File: src/rtl/id_ex_hazard_stage.sv
// ID/EX pipeline register with load-use hazard detection, bubble injection, hold and flush.
// One-cycle register latency; PCWrite_o/IF_ID_Write_o are combinational freeze controls.
module id_ex_hazard_stage #(
   parameter int DATA_W          = 32,
   parameter int LOAD_USE_CYCLES = 1,
   parameter int CNT_W           = 16
) (
   input  logic              clk_i,
   input  logic              rst_n_i,
   input  logic              hold_i,
   input  logic              flush_i,
   input  logic              IF_ID_valid_i,
   input  logic [4:0]        IF_ID_RS_i,
   input  logic [4:0]        IF_ID_RT_i,
   input  logic [4:0]        IF_ID_RD_i,
   input  logic [8:0]        ID_ctrl_i,
   input  logic [DATA_W-1:0] ID_RSdata_i,
   input  logic [DATA_W-1:0] ID_RTdata_i,
   input  logic [DATA_W-1:0] ID_Imm_i,
   output logic              PCWrite_o,
   output logic              IF_ID_Write_o,
   output logic              ID_EX_valid_o,
   output logic [4:0]        ID_EX_RS_o,
   output logic [4:0]        ID_EX_RT_o,
   output logic [4:0]        ID_EX_RD_o,
   output logic [8:0]        ID_EX_ctrl_o,
   output logic [DATA_W-1:0] ID_EX_RSdata_o,
   output logic [DATA_W-1:0] ID_EX_RTdata_o,
   output logic [DATA_W-1:0] ID_EX_Imm_o,
   output logic [CNT_W-1:0]  stall_count_o
);

   localparam int MEM_READ_BIT = 7;

   typedef enum logic {RUN, STALL} state_t;

   typedef struct packed {
      logic              valid;
      logic [4:0]        rs;
      logic [4:0]        rt;
      logic [4:0]        rd;
      logic [8:0]        ctrl;
      logic [DATA_W-1:0] rs_data;
      logic [DATA_W-1:0] rt_data;
      logic [DATA_W-1:0] imm;
   } id_ex_t;

   id_ex_t           id_ex_q;
   id_ex_t           id_in;
   state_t           state, state_nxt;
   logic [2:0]       remaining, remaining_nxt;
   logic [CNT_W-1:0] stall_count;
   logic             haz;
   logic             load;
   logic             bubble;
   logic             cnt_inc;
   logic             freeze;

   assign id_in = '{valid:   IF_ID_valid_i,
                    rs:      IF_ID_RS_i,
                    rt:      IF_ID_RT_i,
                    rd:      IF_ID_RD_i,
                    ctrl:    ID_ctrl_i,
                    rs_data: ID_RSdata_i,
                    rt_data: ID_RTdata_i,
                    imm:     ID_Imm_i};

   // A load writing $0 never creates a real dependency.
   assign haz = id_ex_q.valid & id_ex_q.ctrl[MEM_READ_BIT] & IF_ID_valid_i
              & (id_ex_q.rt != 5'd0)
              & ((id_ex_q.rt == IF_ID_RS_i) | (id_ex_q.rt == IF_ID_RT_i));

   always_comb begin
      state_nxt     = state;
      remaining_nxt = remaining;
      load          = 1'b0;
      bubble        = 1'b0;
      cnt_inc       = 1'b0;
      freeze        = 1'b0;
      if (hold_i) begin
         freeze = 1'b1;
      end else if (flush_i) begin
         bubble        = 1'b1;
         state_nxt     = RUN;
         remaining_nxt = 3'd0;
      end else if (state == RUN && haz) begin
         bubble  = 1'b1;
         freeze  = 1'b1;
         cnt_inc = 1'b1;
         if (LOAD_USE_CYCLES > 1) begin
            state_nxt     = STALL;
            remaining_nxt = 3'(LOAD_USE_CYCLES - 1);
         end
      end else if (state == STALL) begin
         bubble        = 1'b1;
         freeze        = 1'b1;
         cnt_inc       = 1'b1;
         remaining_nxt = remaining - 3'd1;
         if (remaining == 3'd1) begin
            state_nxt = RUN;
         end
      end else begin
         load = 1'b1;
      end
   end

   always_ff @(posedge clk_i or negedge rst_n_i) begin
      if (!rst_n_i) begin
         id_ex_q     <= '0;
         state       <= RUN;
         remaining   <= 3'd0;
         stall_count <= '0;
      end else begin
         state     <= state_nxt;
         remaining <= remaining_nxt;
         if (bubble) begin
            id_ex_q <= '0;
         end else if (load) begin
            id_ex_q <= id_in;
         end
         if (cnt_inc && stall_count != {CNT_W{1'b1}}) begin
            stall_count <= stall_count + {{(CNT_W-1){1'b0}}, 1'b1};
         end
      end
   end

   assign PCWrite_o      = ~freeze;
   assign IF_ID_Write_o  = ~freeze;
   assign ID_EX_valid_o  = id_ex_q.valid;
   assign ID_EX_RS_o     = id_ex_q.rs;
   assign ID_EX_RT_o     = id_ex_q.rt;
   assign ID_EX_RD_o     = id_ex_q.rd;
   assign ID_EX_ctrl_o   = id_ex_q.ctrl;
   assign ID_EX_RSdata_o = id_ex_q.rs_data;
   assign ID_EX_RTdata_o = id_ex_q.rt_data;
   assign ID_EX_Imm_o    = id_ex_q.imm;
   assign stall_count_o  = stall_count;

endmodule
File: config.mk
export PLATFORM = ihp-sg13g2
export DESIGN_NAME = id_ex_hazard_stage
export DESIGN_NICKNAME = d
export VERILOG_FILES = /design/src/rtl/id_ex_hazard_stage.sv
export SDC_FILE = /design/constraint.sdc
export NUM_CORES = 1
export LEC_CHECK = 0
export ABC_CLOCK_PERIOD_IN_PS = 3200
export BUFFER_PORTS_ARGS = -buffer_cell sg13g2_buf_2
export CAP_MARGIN = 10
export CORE_MARGIN = 24
export CORE_UTILIZATION = 50
export CTS_CLUSTER_DIAMETER = 50
export CTS_CLUSTER_SIZE = 4
export DETAILED_ROUTE_END_ITERATION = 8
export GPL_TIMING_DRIVEN = 0
export PLACE_DENSITY_LB_ADDON = 0.2
export SYNTH_ARGS = -nofsm -noshare
export SYNTH_HDL_FRONTEND = slang
export SYNTH_SLANG_ARGS = --single-unit
File: constraint.sdc
create_clock -name clk_i -period 3.2 [get_ports clk_i]
set_input_delay 0.64 -clock clk_i [delete_from_list [all_inputs] [get_ports clk_i]]
set_output_delay 0.64 -clock clk_i [all_outputs]
set_load 0.05 [all_outputs]
==> run metrics, run 1 <==
drt total wl=29800 um; required time worst endpoint=2560 ps; Synth Warn #=1; area share of the largest cell type after synthesis=61.4%; Worst Tran Pin Value=686 ps; vias=5039; maximum vdd ir drop=2.58 mV; vias per std cell=5.66; Final Hold Fails=0; io pins=264; PnR Total Power=0.00537 W; Syn Std Cell Area=approximately 0.011 mm^2; startpoint types=input port; Crit. End Element=output pin; Post-Synthesis Mean Instance Area=21.9 um^2; Pins Over Slew Limit=0; 1st-pass router iterations=4; num rows=39; Cell variety after synth=28; cells after synthesis=513; Post-DRT Antenna Nets=0; first-pass GRT wire length=43400 um; n_diodes=0; CTS tree=built; drt drc=0; unrepaired setup endpoints after global routing=false; Iter 0 DRT Violations=258; Post-CTS Setup Repair Bufs=0; Seq/Total Area, Yosys=about 60%; clk slew on worst S/H paths=20 ps; Crit path arrival time=between 2000 and 2500 ps; final worst path period share=87.0%; crit path time final=~2800 ps; Root Driver=buf_8; WL Metal2=16000 um; largest net degree at the start of global routing=17; initial core utilization=between 50% and 60%; Core Area=0.0221 mm^2; DP Cell Count=roughly 830; Final TNS setup=0 ps; Metal4 WL=519 um; TAP cells=0; violated checks=max-fanout violations; f_max=359 MHz; CTS Sinks=between 100 and 150; clock buffer depth=3; maximum fanout along the worst path=8; final setup skew=around 5.4 ps; Placer Congestion=0.623; syn_nets=638; Synth Register Bits=141; total track usage=between 10% and 20%; total gr overflow=0; CTS Buf Count=between 40 and 50; Pwr Density=344 mW/mm^2; origin of the critical flop-to-flop path=ID_EX_RT_o[4]; cts hold-fix bufs=0; non-filler cells, final=891; Synth area leaders=dfrbpq_1 61%, a21o_1 14%, and2_1 9.9%; status=complete, but fails checks; Nets=1005; Post-DP HPWL=~24000 um; Die ar.=approximately 0.04 mm^2; share of cells above drive strength 1=a little under two fifths; antenna violations before repair=0; worst-skew pair later-pin latency=370 ps; most frequent cell after synthesis=dfrbpq_1; Area growth syn-to-layout=38.6%; Hold Startpoint=stall_count_o[9]; max-cap violations=0; Hold WC Path Type=flop to flop; Post-synth top cells=141 x dfrbpq_1, 123 x and2_1, 122 x a21o_1; CP startpoint=IF_ID_RS_i[4]; number of global-route vias before repair=~5500; PortBufs=262; H-tree Lvls=5; fin area=0.0156 mm^2; DIE WIDTH=198 um; Area after DPL=around 0.014 mm^2; cell taking the most area after synthesis=dfrbpq_1; max-fanout violation count=1; CTS resizes=0; leakage power=roughly 540 nW; CP Class=input port to output pin; # setup viols final=0; ys flop type=dfrbpq_1; Metal3 wire len=13300 um; Max-slew headroom=just over 70%; height of the die=198 um; wire per inst=~33 um
==> flip-flops by register name (all words and copies together) (netlist names), 3 cells and up <==
name / count
ID_EX_ctrl_o: 9
ID_EX_RS_o: 5
ID_EX_RTdata_o: 32
remaining: 3
ID_EX_RSdata_o: 32
ID_EX_RD_o: 5
ID_EX_Imm_o: 32
ID_EX_RT_o: 5
stall_count_o: 16
==> per-layer routing <==
metal / up-vias / share of wire, % / track usage, %
Metal1: 2604 / - / -
Metal2: 2361 / 54 / 25.6
Metal3: 74 / 45 / 16.0
Metal4: 0 / 1.7 / 0
Metal5: - / 0 / 0
==> where the power goes <==
part / switching (W) / internal, W
Combinational: 0.000393 / 0.000233
Sequential: 0.0000550 / 0.00256
Clock: 0.000638 / 0.00149
==> cell families after synthesis <==
group,after synthesis,share of synthesized area (%)
xor gates and xnor gates,24,3.10
AOI/OAI and AO/OA,135,14.9
muxes,1,0.161
and+or+nand+nor,175,14.5
DFF,141,61.4
buffers and inverters,37,5.94
==> final timing paths <==
kind,endpoint,slack [ps],cells after the start
setup / recovery,PCWrite_o,410,12
hold / removal,stall_count_o[9],290,1
setup reg to reg,ID_EX_RSdata_o[30],750,13
hold reg to reg,stall_count_o[9],290,1
max in group asynchronous,ID_EX_RTdata_o[15],1960,4
min in group asynchronous,ID_EX_RTdata_o[18],660,2
==> through the flow <==
| stage | worst slack [ps] | utilization [%] | hold WS, ps |
|---|---|---|---|
| after floorplan | 713 | - | 271 |
| final | 415 | 70.6 | 289 |
| after CTS | 379 | 70.6 | 297 |
| after global routing | 266 | 70.6 | 311 |
| after global placement | 624 | 61.7 | 283 |
| after detailed placement | 250 | 63.5 | 287 |
==> cells in the final DEF, fill, tap and decap left out, types with 3 or more instances in the layout <==
cell type / n
buf_16: 26
buf_8: 33
nor3_1: 5
buf_1: 72
and2_1: 123
nand2_1: 8
xnor2_1: 14
nand4_1: 8
dfrbpq_1: 141
nor2_1: 7
and3_1: 4
a21o_1: 122
o21ai_1: 6
buf_2: 266
nand2b_1: 3
a21oi_1: 5
xor2_1: 10
nand3_1: 7
inv_1: 15
and4_1: 3
==> critical path, stage by stage <==
cell	delay, ps
buf_2	80
xor2_1	120
nor3_2	100
a22oi_1	110
o21ai_1	140
buf_4	120
buf_1	180
buf_2	140
buf_1	160
a21oi_1	130
buf_1	90
buf_2	130
==> cell type report <==
cell class,count,area [um^2]
buffer,34,650
timing repair buffer,316,2770
clock buffer,49,1500
clock inverter,13,70.8
fill,991,6480
sequential,141,6910
inverter,3,18.1
multi-input combinational,335,3670
Note: power is estimated with default switching activity, not from simulation.
==> run 2, diff against run 1 <==
--- a/config.mk
+++ b/config.mk
@@ -8,8 +8,10 @@
 export ABC_CLOCK_PERIOD_IN_PS = 3200
 export BUFFER_PORTS_ARGS = -buffer_cell sg13g2_buf_2
 export CAP_MARGIN = 10
+export CELL_PAD_IN_SITES_DETAIL_PLACEMENT = 1
+export CELL_PAD_IN_SITES_GLOBAL_PLACEMENT = 1
 export CORE_MARGIN = 24
-export CORE_UTILIZATION = 50
+export CORE_UTILIZATION = 43
 export CTS_CLUSTER_DIAMETER = 50
 export CTS_CLUSTER_SIZE = 4
 export DETAILED_ROUTE_END_ITERATION = 8
==> run 2 against run 1 <==
Net effect: the flow still finishes with violations (max-fanout violations); core utilization fell by 9.7 points; die area up 12%; register-to-register slack worse by 20 ps; worst hold slack gained 0.82 ps; sequential cell count is the same; critical path type unchanged; combinational power about the same; maximum frequency is 1.2% lower; sequential power about the same; sequential share of layout area unchanged; via count is 0.67% higher; design area unchanged; routed wire length rose by 6.6%.
==> run metrics, run 2 (synthesis results as in run 1) <==
startpoint types=input port; Root Driver=buf_8; wire per inst=~36 um; crit path time final=2820 ps; total gr overflow=0; num rows=42; Post-DRT Antenna Nets=0; Hold Startpoint=stall_count_o[9]; Iter 0 DRT Violations=168; CTS resizes=0; DIE WIDTH=210 um; Pins Over Slew Limit=0; largest net degree at the start of global routing=17; Crit path arrival time=2180 ps; Final Hold Fails=0; initial core utilization=a little over two fifths; CTS Buf Count=a little under 50; number of global-route vias before repair=5608; vias=5073; share of cells above drive strength 1=37.3%; PnR Total Power=0.00539 W; drt total wl=31800 um; Die ar.=approximately 0.044 mm^2; Worst Tran Pin Value=between 700 and 800 ps; CTS tree=built; leakage power=674 nW; first-pass GRT wire length=46300 um; Hold WC Path Type=flop to flop; PortBufs=262; worst-skew pair later-pin latency=370 ps; most common cell after layout, fill and taps aside=buf_2; origin of the critical flop-to-flop path=ID_EX_RT_o[0]; cts hold-fix bufs=0; Max-slew headroom=71.8%; Final TNS setup=0 ps; antenna violations before repair=0; most frequent cells in the layout=266 x buf_2, 141 x dfrbpq_1, 123 x and2_1, 122 x a21o_1, 72 x buf_1; f_max=355 MHz; Post-DP HPWL=approximately 26000 um; # setup viols final=0; drt drc=0; height of the die=210 um; Hold Crit Depth=1; CP Class=input port to output pin; Area growth syn-to-layout=38.6%; n_diodes=0; violated checks=max-fanout violations; max-cap violations=0; clock buffer depth=3; final setup skew=just under 5 ps; max-fanout violation count=1; 1st-pass router iterations=4; Register-to-Register Path Depth=13; status=complete, but fails checks; final worst path period share=88.1%; maximum vdd ir drop=around 3.1 mV; Crit. End Element=output pin; maximum fanout along the worst path=8; clk slew on worst S/H paths=20 ps; io pins=264; Pwr Density=between 300 and 400 mW/mm^2; required time worst endpoint=2560 ps; Nets=1005; Core Area=0.0256 mm^2; H-tree Lvls=5; Post-CTS Setup Repair Bufs=0; Placer Congestion=0.612; TAP cells=0; vias per std cell=5.69; unrepaired setup endpoints after global routing=false; CP startpoint=IF_ID_RS_i[4]; total track usage=9.52%; CTS Sinks=141
run 2: metal layers:
metal / part of all wire (%) / up-vias / global-route usage (%) / wire (um)
Metal1: - / 2593 / - / -
Metal3: 43 / 66 / 14.2 / 13600
Metal2: 56 / 2414 / 25.0 / 17900
Metal5: 0 / - / 0 / 0
Metal4: 0.96 / 0 / 0 / 305
run 2: layout make-up:
| cell class | count | area (um^2) |
|---|---|---|
| Sequential cell | 141 | 6910 |
| Buffer | 34 | 650 |
| Multi-Input combinational cell | 335 | 3670 |
| Clock buffer | 49 | 1500 |
| Timing Repair Buffer | 316 | 2770 |
| Fill cell | 1600 | 10000 |
| Clock inverter | 13 | 70.8 |
| Inverter | 3 | 18.1 |
run 2: per-stage QoR:
| stage | instances | worst slack [ps] | cell area [um^2] | hold WS [ps] | util, % |
|---|---|---|---|---|---|
| 2_1_floorplan | 513 | 713 | 11200 | 271 | - |
| 3_3_place_gp | 775 | 629 | 13600 | 282 | 53.2 |
| 3_5_place_dp | 829 | 260 | 14000 | 285 | 54.7 |
| 4_1_cts | 891 | 381 | 15600 | 291 | 60.9 |
| 5_1_grt | 891 | 255 | 15600 | 297 | 60.9 |
| 6_report | 891 | 380 | 15600 | 290 | 60.9 |
run 2: final timing paths:
check / endpoint / slack [ps]
setup / recovery: PCWrite_o / 380
hold / removal: stall_count_o[9] / 290
setup reg to reg: ID_EX_RSdata_o[29] / 730
hold reg to reg: stall_count_o[9] / 290
max in group asynchronous: ID_EX_ctrl_o[1] / 1760
min in group asynchronous: ID_EX_RTdata_o[6] / 840
run 2: critical path, stage by stage:
cell     delay, ps
buf_2           70
xor2_1         120
nor3_2         100
a22oi_1        110
o21ai_1        140
buf_4          130
buf_1          170
buf_2          140
buf_1          170
a21oi_1        160
buf_1           90
buf_2          130
run 2: power by group:
part	total [W]	internal, W	switching (W)
registers	0.00262	0.00256	0.0000570
clock network	0.00214	0.00149	0.000648
logic	0.000629	0.000233	0.000396
==> run 3, diff against run 2 <==
--- a/config.mk
+++ b/config.mk
@@ -6,15 +6,15 @@
 export NUM_CORES = 1
 export LEC_CHECK = 0
 export ABC_CLOCK_PERIOD_IN_PS = 3200
-export BUFFER_PORTS_ARGS = -buffer_cell sg13g2_buf_2
 export CAP_MARGIN = 10
 export CELL_PAD_IN_SITES_DETAIL_PLACEMENT = 1
 export CELL_PAD_IN_SITES_GLOBAL_PLACEMENT = 1
 export CORE_MARGIN = 24
-export CORE_UTILIZATION = 43
+export CORE_UTILIZATION = 50
 export CTS_CLUSTER_DIAMETER = 50
 export CTS_CLUSTER_SIZE = 4
 export DETAILED_ROUTE_END_ITERATION = 8
+export DONT_BUFFER_PORTS = 1
 export GPL_TIMING_DRIVEN = 0
 export PLACE_DENSITY_LB_ADDON = 0.2
 export SYNTH_ARGS = -nofsm -noshare
==> run 3 against run 2 <==
Net effect: highest routed layer unchanged; critical path depth down 2; the flow still finishes with violations (max-fanout violations); clock power barely moved; routed wire length down 13%; worst hold slack improved by 13 ps; largest cell class unchanged; combinational power decreased by 68%; via count down 20%; global-route usage is 0.13 points lower.
==> run metrics, run 3 (synthesis results as in run 1) <==
number of global-route vias before repair=about 4500; f_max=approximately 330 MHz; # fillers=1257; final worst path period share=95.6%; crit path time final=slightly above 3000 ps; Final TNS setup=0 ps; Area growth syn-to-layout=16.0%; largest net degree at the start of global routing=142; Hold WC Path Type=flop to flop; share of cells above drive strength 1=12.2%; unrepaired setup endpoints after global routing=false; worst-skew pair later-pin latency=370 ps; maximum fanout along the worst path=8; Root Driver=buf_8; height of the die=about 200 um; cts hold-fix bufs=0; PnR Total Power=between 0.005 and 0.006 W; most frequent cells in the layout=138 x dfrbpq_1, 123 x and2_1, 122 x a21o_1, 48 x buf_1, 33 x buf_8; hold worst-path end=remaining[0]; Max-slew headroom=72.6%; CP max stage cell=dfrbpq_1; violated checks=max-fanout violations; Register-to-Register Path Depth=13; vias per std cell=roughly 6.7; maximum vdd ir drop=4.39 mV; max-cap violations=0; Hold Startpoint=remaining[0]; most common cell after layout, fill and taps aside=dfrbpq_1; FF-to-FF End=ID_EX_RSdata_o[25]; Post-DRT Antenna Nets=0; total track usage=under 10%; max-fanout violation count=1; initial core utilization=51.0%; Iter 0 DRT Violations=232; antenna violations before repair=0; CTS Sinks=141; final setup skew=5.29 ps; Final WS setup=140 ps; Post-DP HPWL=21700 um; vias=4076; wire per inst=45.9 um; DIE WIDTH=198 um; required time worst endpoint=2560 ps; Placer Congestion=0.611; most used cell, CP=buf_1; io pins=264; Pins Over Slew Limit=0; Die ar.=0.0392 mm^2; Final Hold Fails=0; Nets=719; CTS Buf Count=49; CP Class=flop to output pin; TAP cells=0; drt total wl=approximately 28000 um; clk slew on worst S/H paths=30 ps; Reg2Reg Setup Slack=510 ps; # setup viols final=0; Hold Crit Depth=2; drt drc=0; H-tree Lvls=5; CP peak stage delay=390 ps; worst hold slack=303 ps; Crit path arrival time=2420 ps; Pwr Density=398 mW/mm^2; first-pass GRT wire length=39500 um; clock buffer depth=3; Core Area=0.0221 mm^2; total gr overflow=0; Crit. End Element=output pin; 1st-pass router iterations=4; CTS tree=built; PortBufs=0; startpoint types=flop; worst slack, placed=around 180 ps; crit-path cells=xor2_1 -> nor3_2 -> a22oi_1 -> o21ai_1 -> buf_4 -> buf_1 -> buf_2 -> buf_1 -> a21oi_2 -> buf_1; leakage power=between 600 and 700 nW; status=complete, but fails checks; origin of the critical flop-to-flop path=ID_EX_RT_o[1]; n_diodes=0; Worst Tran Pin Value=roughly 690 ps; num rows=39
-- run 3: cell count changes in the layout (fill, tap and decap cells not counted) --
cell | previous run | this run
buf_2 | 266 | 4
buf_1 | 72 | 48
dfrbpq_1 | 141 | 138
dfrbpq_2 | 0 | 3
a21oi_1 | 5 | 4
a21oi_2 | 1 | 2
-- run 3: per-layer routing --
layer / vias to the layer above / wire length, um / track usage (%)
Metal5: - / 0 / 0
Metal1: 2031 / - / -
Metal3: 39 / 12100 / 14.5
Metal4: 0 / 345 / 0.181
Metal2: 2006 / 15300 / 24.0
-- run 3: worst max path at each step --
stage	start	end	slack, ps	cells past startpoint
after detailed placement	IF_ID_RS_i[2]	PCWrite_o	180	10
after CTS	ID_EX_RT_o[3]	PCWrite_o	110	10
after floorplan	IF_ID_RT_i[0]	PCWrite_o	710	8
after global routing	ID_EX_RT_o[1]	PCWrite_o	10	10
after global placement	IF_ID_RT_i[0]	PCWrite_o	460	8
final	ID_EX_RT_o[2]	PCWrite_o	140	10
-- run 3: worst max-delay path, delay by kind of cell, from the launching register on --
family / cells / cell delay (ps)
AOI/OAI and AO/OA: 3 / 490
DFF: 1 / 390
and+or+nand+nor: 1 / 110
buffers and inverters: 5 / 900
xor gates and xnor gates: 1 / 160
-- run 3: metrics by stage --
stage / area (um^2) / cells / utilization [%]
2_1_floorplan: 11200 / 513 / -
3_3_place_gp: 11200 / 513 / 51.0
3_5_place_dp: 11500 / 543 / 51.9
4_1_cts: 13000 / 605 / 59.1
5_1_grt: 13100 / 605 / 59.1
6_report: 13100 / 605 / 59.1
-- run 3: layout make-up --
cell class | count | area [um^2] | area share, %
sequential | 141 | 6910 | 53.0
multi-input combinational | 335 | 3680 | 28.2
timing repair buffer | 30 | 218 | 1.67
clock buffer | 49 | 1500 | 11.5
buffer | 34 | 650 | 4.98
clock inverter | 13 | 70.8 | 0.542
inverter | 3 | 18.1 | 0.139
-- run 3: where the power goes --
group	internal [W]	switching [W]	total, W
logic	0.000121	0.0000816	0.000203
registers	0.00256	0.000307	0.00287
clock network	0.00149	0.000636	0.00213
-- run 3: what timing repair did --
item,in CTS,in global routing
setup buffers,0,0
setup endpoints to repair,1,1
gates resized for setup,1,3
